### src/rtl/npc_pkg.sv
// Shared definitions for the npc core: datapath width, reset vector and the
// instruction-fetch state encoding used by ifu_fetch and visible on its
// debug port.
package npc_pkg;

    localparam int XLEN = 32;
    localparam logic [XLEN-1:0] RESET_PC_DEFAULT = 32'h8000_0000;

    typedef enum logic [2:0] {
        FETCH = 3'd0,
        WAIT  = 3'd1,
        ISSUE = 3'd2,
        EXEC  = 3'd3,
        HALT  = 3'd4
    } ifu_state_e;

    // A fetch target must be word aligned.
    function automatic logic is_misaligned(input logic [1:0] addr_lo);
        return addr_lo != 2'b00;
    endfunction

endpackage

### src/rtl/ifu_fetch.sv
// Instruction fetch unit for the single-issue npc core.
// Owns the architectural pc, issues one instruction-memory read per
// instruction, hands the word to decode and waits for execute to commit the
// next pc before fetching again (no prefetch, one request outstanding).
// Optional build macro IFU_MISALIGN_TRAP_EN: a committed next pc with
// bits [1:0] != 0 parks the unit in HALT and raises misalign_fault until rst.
//
// Handshakes: a transfer happens on a rising edge where valid and ready are
// both high; once valid is raised, the payload (addr or inst/pc) is held
// stable and valid is not withdrawn until that transfer happens.
module ifu_fetch #(
    parameter int               XLEN     = npc_pkg::XLEN,
    parameter logic [XLEN-1:0]  RESET_PC = npc_pkg::RESET_PC_DEFAULT
) (
    input  logic                clk,
    input  logic                rst,
    output logic                imem_req_valid,
    input  logic                imem_req_ready,
    output logic [XLEN-1:0]     imem_addr,
    input  logic                imem_resp_valid,
    input  logic [XLEN-1:0]     imem_resp_data,
    output logic                inst_valid,
    input  logic                inst_ready,
    output logic [XLEN-1:0]     inst,
    output logic [XLEN-1:0]     pc,
    input  logic                commit_valid,
    input  logic [XLEN-1:0]     commit_next_pc,
    output logic [31:0]         fetch_cnt,
`ifdef IFU_MISALIGN_TRAP_EN
    output logic                misalign_fault,
`endif
    output npc_pkg::ifu_state_e dbg_state
);

    import npc_pkg::*;

    ifu_state_e      r_state;
    logic [XLEN-1:0] r_pc;
    logic [XLEN-1:0] r_inst;
    logic            r_req_valid;
    logic            r_inst_valid;
    logic [31:0]     r_fetch_cnt;
    logic            w_commit_take;
    logic            w_commit_fault;

    // A commit counts in EXEC, or in ISSUE when decode takes the instruction
    // in the same cycle; everywhere else commit_valid is ignored.
    assign w_commit_take = commit_valid &&
                           ((r_state == EXEC) || ((r_state == ISSUE) && inst_ready));

`ifdef IFU_MISALIGN_TRAP_EN
    logic r_fault;

    assign w_commit_fault = is_misaligned(commit_next_pc[1:0]);
    assign misalign_fault = r_fault;

    // Sticky fault flag, cleared only by reset.
    always_ff @(posedge clk) begin
        if (rst) begin
            r_fault <= 1'b0;
        end else if (w_commit_take && w_commit_fault) begin
            r_fault <= 1'b1;
        end
    end
`else
    assign w_commit_fault = 1'b0;
`endif

    // Fetch FSM together with the pc, instruction and counter registers.
    always_ff @(posedge clk) begin
        if (rst) begin
            r_state      <= FETCH;
            r_pc         <= RESET_PC;
            r_req_valid  <= 1'b0;
            r_inst_valid <= 1'b0;
            r_inst       <= '0;
            r_fetch_cnt  <= 32'd0;
        end else begin
            case (r_state)
                FETCH: begin
                    // Raised the cycle after reset; dropped once accepted.
                    if (r_req_valid && imem_req_ready) begin
                        r_req_valid <= 1'b0;
                        r_state     <= WAIT;
                    end else begin
                        r_req_valid <= 1'b1;
                    end
                end
                WAIT: begin
                    if (imem_resp_valid) begin
                        r_inst       <= imem_resp_data;
                        r_inst_valid <= 1'b1;
                        r_state      <= ISSUE;
                    end
                end
                ISSUE: begin
                    if (inst_ready) begin
                        r_inst_valid <= 1'b0;
                        r_fetch_cnt  <= r_fetch_cnt + 32'd1;
                        r_state      <= EXEC;
                    end
                end
                EXEC: begin
                end
                HALT: begin
                end
                default: begin
                    r_state     <= FETCH;
                    r_req_valid <= 1'b0;
                end
            endcase

            // An accepted commit overrides the ISSUE->EXEC step above and
            // either restarts fetch at the new pc or parks in HALT.
            if (w_commit_take) begin
                r_pc <= commit_next_pc;
                if (w_commit_fault) begin
                    r_state <= HALT;
                end else begin
                    r_state     <= FETCH;
                    r_req_valid <= 1'b1;
                end
            end
        end
    end

    assign imem_req_valid = r_req_valid;
    assign imem_addr      = r_pc;
    assign inst_valid     = r_inst_valid;
    assign inst           = r_inst;
    assign pc             = r_pc;
    assign fetch_cnt      = r_fetch_cnt;
    assign dbg_state      = r_state;

endmodule

### config.mk
export PLATFORM = ihp-sg13g2
export DESIGN_NAME = ifu_fetch
export DESIGN_NICKNAME = d
export VERILOG_FILES = /design/src/rtl/npc_pkg.sv /design/src/rtl/ifu_fetch.sv
export SDC_FILE = /design/constraint.sdc
export NUM_CORES = 1
export LEC_CHECK = 0
export ABC_AREA = 0
export BUFFER_PORTS_ARGS = -buffer_cell sg13g2_buf_2
export CAP_MARGIN = 5
export CORE_MARGIN = 24
export CORE_UTILIZATION = 45
export DETAILED_ROUTE_END_ITERATION = 10
export HOLD_SLACK_MARGIN = 0.06
export PLACE_DENSITY = 0.75
export SETUP_SLACK_MARGIN = 0.5
export SLEW_MARGIN = 40
export SYNTH_ARGS = -nofsm -noshare
export SYNTH_HDL_FRONTEND = slang
export SYNTH_SLANG_ARGS = --single-unit
### constraint.sdc
create_clock -name clk -period 1.87 [get_ports clk]
set_input_delay 0.561 -clock clk [delete_from_list [all_inputs] [get_ports clk]]
set_output_delay 0.561 -clock clk [all_outputs]
set_load 0.01 [all_outputs]
==> results of run 1 <==
==> report_power, final <==
| group | switching, W | internal, W |
|---|---|---|
| Sequential | 0.0000239 | 0.00296 |
| Clock | 0.000541 | 0.000666 |
| Combinational | 0.000151 | 0.000116 |
| Total | 0.000715 | 0.00374 |
==> metrics by stage <==
| step | power, W | hold WS, ns | cell area [um2] | cells |
|---|---|---|---|---|
| 2_1_floorplan | 0.00313 | 0.303 | 9140 | 605 |
| 3_3_place_gp | 0.00326 | 0.284 | 10900 | 791 |
| 3_5_place_dp | 0.00327 | 0.290 | 10900 | 791 |
| 4_1_cts | 0.00448 | 0.301 | 11300 | 821 |
| 5_1_grt | 0.00462 | 0.312 | 11400 | 829 |
| 6_report | 0.00445 | 0.298 | 11400 | 829 |
==> critical path: cells and delay by family (launching register included) <==
kind	cells	cell delay (ns)
buf+inv	2	0.18
flops	1	0.23
==> cell families (layout without fill, tap and decap cells) <==
| family | after synthesis | count (layout) | share of synthesized area |
|---|---|---|---|
| simple gates | 223 | 223 | 0.215 |
| compound gates | 87 | 87 | 0.0938 |
| mux | 1 | 1 | 0.00216 |
| flops | 100 | 100 | 0.582 |
| other cells | 2 | 101 | 0.00173 |
| xor+xnor | 23 | 23 | 0.0397 |
| buf+inv | 70 | 294 | 0.0647 |
==> area by class of cell <==
class | instances | area [um2] | area share
tie cells | 101 | 733 | 0.0641
flip-flops and latches | 100 | 4900 | 0.429
multi-input cells | 334 | 2980 | 0.261
repair buffers | 259 | 2330 | 0.204
clock inverters | 12 | 65.3 | 0.00571
inverters | 6 | 32.7 | 0.00286
clock buffers | 17 | 392 | 0.0343
==> flip-flops by register name, summed over array words and instances, names as in the netlist <==
| signal | flops |
|---|---|
| imem_addr | 32 |
| imem_req_valid | 1 |
| inst | 32 |
| fetch_cnt | 32 |
| dbg_state | 2 |
| inst_valid | 1 |
==> metal layers <==
| metal | vias up | GRT usage |
|---|---|---|
| Metal1 | 2250 | - |
| Metal2 | 1871 | 0.186 |
| Metal3 | 78 | 0.131 |
| Metal4 | 0 | 0.00291 |
| Metal5 | - | 0 |
==> cell usage after synthesis (all sizes together) <==
cell	n
or4	1
nor2	31
and2	4
nor4	1
nor3	7
mux2	1
or2	2
inv	6
nand3b	1
tiehi	1
and3	2
xor2	17
tielo	1
or3	8
buf	64
xnor2	6
nand3	13
and4	1
nand4	16
dfrbpq	100
a21oi	77
nand2b	2
o21ai	10
nand2	134
==> what timing repair did <==
item                                    in CTS  in global routing
endpoints found under the setup margin       8                 27
hold endpoints to repair                     0                  0
pin swaps                                    1                  4
setup buffers                                1                  8
resized for setup                            3                  8
==> cell usage in the layout, fill, tap and decap left out, drive strengths merged <==
master and count:
nand2b 2, and2 4, a21oi 77, buf 276, and4 1, dfrbpq 100, or3 8, nand3 13
nor2 31, mux2 1, xnor2 6, and3 2, nand4 16, nor3 7, tiehi 100, nor4 1
or2 2, inv 18, xor2 17, nand3b 1, tielo 1, nand2 134, o21ai 10, or4 1
==> worst paths after layout <==
path / start / end / cells past startpoint
hold reg to reg: inst[31] / inst[31] / 2
hold / removal: inst[31] / inst[31] / 2
setup reg to reg: fetch_cnt[5] / fetch_cnt[30] / 7
setup / recovery: dbg_state[1] / dbg_state[1] / 2
==> metrics.md, run 1 <==
| Metric | Value |
|---|---|
| Status | finished with violations |
| Failing checks | max-fanout violations |
| Worst EP arrival | 0.75 ns |
| Largest net degree at the start of global routing | 17 |
| Tmin final | 1.31 ns |
| Synth area leaders | dfrbpq_1, nand2_1, a21oi_1 |
| CTS tree | done |
| Critical path's slowest cell | dfrbpq_2 |
| Die Y-Extent | 185 um |
| Gpl congestion | 0.630 |
| DR vias | 4,199 |
| Filler Cells Inserted | 958 |
| Critical-path maximum fanout | 6 |
| CTS Buf Count | 17 |
| Share of the yosys chip area belonging to registers | 0.582 |
| Worst Hold Class | register to register |
| Pwr per Cell Area | 390 mW/mm2 |
| Avg Cell Area, Syn | 16.6 um2 |
| Critical path required time | 1.31 ns |
| Endpoints failing setup | 0 |
| TAP cells | 0 |
| Cell Rows | 35 |
| Synthesized flop and latch total | 100 |
| Highest routed layer | Metal4 |
| Mapped Cells | 506 |
| Area Overhead vs Synth | 35.9% |
| Port Buffers | 201 |
| Share of cells above drive strength 1 | 0.286 |
| Final worst clock skew | 0.00289 ns |
| Root Driver | buf_4 |
| Layout net count | 889 |
| DPL Wire Length | 16,800 um |
| Final antenna-violating net count | 0 |
| DR vias/cell | 5.07 |
| Maximum vdd drop | 6.79 mV |
| First-pass GRT wire length | 29,600 um |
| Unrepaired setup endpoints after global routing | yes |
| Max-slew violations | 0 |
| Worst-margin pin slew | 0.324 ns |
| CP endpoint kind | primary output |
| Die area | 0.0341 mm2 |
| Cell variety after synth | 27 |
| Residual DRC count | 0 |
| DR WL/cell | 24.5 um |
| GRT Residual Overflow | 0 |
| Slew headroom | 0.871 |
| Sink Count | 100 |
| CP peak stage delay | 0.23 ns |
| Setup slack, reg-to-reg | 0.58 ns |
| Antenna violations before repair | 0 |
| Max-fanout violation count | 1 |
| Final Util | 0.634 |
| Horiz. Die Dim | 185 um |
| Dpl ws | 0.116 ns |
| Post-route setup slack | 0.561 ns |
| First-pass iteration count of the detailed router | 4 |
| DRT Metal2 WL | 10,100 um |
| Hold_buf cts | 0 |
| Total wire length | 20,300 um |
| Endpoints failing hold | 0 |
| Post-Synthesis Cell Area | 0.00841 mm2 |
| Metal4 routed WL | 454 um |
| Leakage | 471 nW |
| Gr usage total | 0.0784 |
| Clock transition at the registers of the reported paths | 0.04 ns |
| Longest Clk Path Bufs | 2 |
| Final period util | 0.700 |
| Yosys Warn Count | 1 |
| Synth area leader | dfrbpq_1 |
| Initial DRC count | 113 |
| Critical-path cell list | buf_8, buf_2 |
| Highest clock rate | 764 MHz |
| Clock Latency Late Sink | 0.34 ns |
| Top Ports | 203 |
| Core area | 0.0180 mm2 |
| Setup TNS | 0 ns |
| Initial core utilization | 0.466 |
| Max-Cap Viols | 0 |
| H-tree depth | 4 |
| Crit path kind | register to primary output |
| ANT cells | 0 |
| Vias in the first global route | 4,302 |
| CP startpoint kind | register |
| Top-area cell type share of the netlist area | 0.582 |
| Routed Metal3 length | 9780 um |
Power figures use the tool's default switching activity.
==> inputs of run 2 (changes only) <==
--- a/config.mk
+++ b/config.mk
@@ -12,7 +12,7 @@
 export CORE_UTILIZATION = 45
 export DETAILED_ROUTE_END_ITERATION = 10
 export HOLD_SLACK_MARGIN = 0.06
-export PLACE_DENSITY = 0.75
+export PLACE_DENSITY = 0.78
 export SETUP_SLACK_MARGIN = 0.5
 export SLEW_MARGIN = 40
 export SYNTH_ARGS = -nofsm -noshare
==> constraint.sdc (replaced) <==
create_clock -name clk -period 1.05 [get_ports clk]
set_input_delay 0.315 -clock clk [delete_from_list [all_inputs] [get_ports clk]]
set_output_delay 0.315 -clock clk [all_outputs]
set_load 0.01 [all_outputs]
==> metrics.md, run 2 (synthesis results as in run 1) <==
| Metric | Value |
|---|---|
| Maximum vdd drop | 8.55 mV (+26%) |
| Antenna violations before repair | 0 (unchanged) |
| First-pass iteration count of the detailed router | 5 (+1) |
| DR WL/cell | 31.3 um (+28%) |
| Worst Hold Depth | 3 (+1) |
| Multi-input gate area | 0.00338 mm2 (+13%) |
| Dpl ws | -0.359 ns (-0.475 ns) |
| Die area | 0.0341 mm2 (unchanged) |
| Vias in the first global route | 4,989 (+16%) |
| H-tree depth | 4 (unchanged) |
| Root Driver | buf_4 |
| Storage cell area | 0.00502 mm2 (+2.5%) |
| Port Buffers | 201 (unchanged) |
| Die Y-Extent | 185 um (unchanged) |
| Slew headroom | 0.916 (+0.0457) |
| CP startpoint kind | register |
| Hold_buf cts | 0 (unchanged) |
| Largest net degree at the start of global routing | 17 (unchanged) |
| TAP cells | 0 (unchanged) |
| Worst EP arrival | 1.54 ns (+0.79 ns) |
| Area Overhead vs Synth | 88.4% |
| Endpoints failing hold | 0 (unchanged) |
| Status | finished with violations |
| ANT cells | 0 (unchanged) |
| Pwr per Cell Area | 531 mW/mm2 (+36%) |
| Worst Hold Class | input pin to register |
| DR vias | 5,629 (+34%) |
| WHS | 0.153 ns (-0.145 ns) |
| Initial core utilization | 0.466 (unchanged) |
| Tmin final | 1.34 ns |
| Setup slack, reg-to-reg | -0.29 ns (-0.87 ns) |
| Worst reg-to-reg path cell count | 7 (unchanged) |
| Hold Startpoint | imem_resp_data[13] |
| Initial DRC count | 421 (+270%) |
| Final antenna-violating net count | 0 (unchanged) |
| Layout net count | 1,073 (+21%) |
| Unrepaired setup endpoints after global routing | yes |
| CTS tree | done |
| Filler Cells Inserted | 505 (-47%) |
| Final period util | 1.28 |
| Core area | 0.0180 mm2 (unchanged) |
| Leakage | 346 nW (-26%) |
| Highest clock rate | 746 MHz |
| Post-route setup slack | -0.290 ns (-0.851 ns) |
| GRT Residual Overflow | 0 (unchanged) |
| Failing checks | max-fanout violations, negative setup slack |
| Clock transition at the registers of the reported paths | 0.04 ns (about the same) |
| Crit path kind | register to register |
| Commonest non-fill, non-tap cell in the layout | buf_8 |
| Critical-path maximum fanout | 8 (+2) |
| Cell Rows | 35 (unchanged) |
| Placed inst area | 0.0118 mm2 (+8.6%) |
| CTS Buf Count | 17 (unchanged) |
| Horiz. Die Dim | 185 um (unchanged) |
| Residual DRC count | 0 (unchanged) |
| Gr usage total | 0.103 (+0.0245) |
| Clock Latency Late Sink | 0.33 ns (about the same) |
| Commonest cells after routing, fill and taps aside | buf_8, buf_1, buf_2, tiehi, dfrbpq_2 |
| Total wire length | 31,800 um (+57%) |
| Max-Cap Viols | 0 (unchanged) |
| Worst-margin pin slew | 0.209 ns (-0.115 ns) |
| WHS Endpoint | inst[13] |
| Setup TNS | -5.68 ns (-5.68 ns) |
| CP endpoint kind | register |
| Max-fanout violation count | 1 (unchanged) |
| Longest Clk Path Bufs | 2 (unchanged) |
| Sink Count | 100 (unchanged) |
| Critical path required time | 1.25 ns (-0.06 ns) |
| DR vias/cell | 5.54 (+9.4%) |
| Endpoints failing setup | 38 (+38) |
| Top Ports | 203 (unchanged) |
| DPL Wire Length | 18,000 um (+7.3%) |
| First-pass GRT wire length | 38,700 um (+31%) |
| Max-slew violations | 0 (unchanged) |
| Worst r2r dst | fetch_cnt[30] |
| Gpl congestion | 0.589 (-6.5%) |
| Final worst clock skew | 0.00601 ns (+0.00313 ns) |
| Reg2reg start | dbg_state[0] |
| Share of cells above drive strength 1 | 0.473 (+0.188) |
| Post-route cell area | 0.0158 mm2 (+39%) |
## run 2: changes by cell type in the layout (fill, tap and decap cells not counted), sizes merged
cell,previous run,this run
buf,276,463
## run 2: power by group
group / internal [W] / total, W / switching [W]
clock network: 0.00122 / 0.00224 / 0.00102
registers: 0.00529 / 0.00533 / 0.0000480
logic: 0.000438 / 0.000834 / 0.000396
total: 0.00694 / 0.00841 / 0.00147
## run 2: how the worst max path moves through the flow
| stage | end | from | slack [ns] | depth (start not counted) |
|---|---|---|---|---|
| after floorplan | fetch_cnt[30] | inst_ready | -0.22 | 6 |
| after global placement | fetch_cnt[26] | inst_ready | -0.28 | 7 |
| after detailed placement | fetch_cnt[25] | inst_ready | -0.36 | 7 |
| after CTS | fetch_cnt[25] | dbg_state[0] | -0.18 | 6 |
| after global routing | fetch_cnt[30] | dbg_state[0] | -0.36 | 7 |
| final | fetch_cnt[30] | dbg_state[0] | -0.29 | 7 |
## run 2: area by class of cell
class	instances	share of cell area
inverter	6	0.00206
sequential	100	0.317
timing repair buffer	443	0.391
multi-input combinational	334	0.213
clock inverter	12	0.00412
tie	101	0.0463
clock buffer	20	0.0261
## run 2: metal layers
| metal | up-vias | wire (um) | global-route usage |
|---|---|---|---|
| Metal5 | - | 17 | 0 |
| Metal4 | 2 | 2090 | 0.00623 |
| Metal3 | 250 | 11400 | 0.130 |
| Metal2 | 2744 | 18300 | 0.296 |
| Metal1 | 2633 | - | - |
## run 2: per-stage QoR
step / std cells / util / total power (W)
after floorplan: 605 / - / 0.00566
after global placement: 841 / 0.653 / 0.00590
after detailed placement: 841 / 0.653 / 0.00591
after CTS: 962 / 0.814 / 0.00825
after global routing: 1016 / 0.879 / 0.00863
final: 1016 / 0.879 / 0.00841
## run 2: repair_timing
action                     in CTS  in global routing
pin swaps                      18                 40
gates resized for setup       182                106
cloned                          0                  0
setup buffers                  89                 54
setup endpoints to repair     232                232
## run 2: critical path, cell delays in order, from the launching register on
cell and delay [ns]:
dfrbpq_2 0.18, nand3b_1 0.19, nor3_2 0.17, buf_8 0.13
buf_8 0.08, nand4_1 0.13, o21ai_1 0.20, a21oi_1 0.13
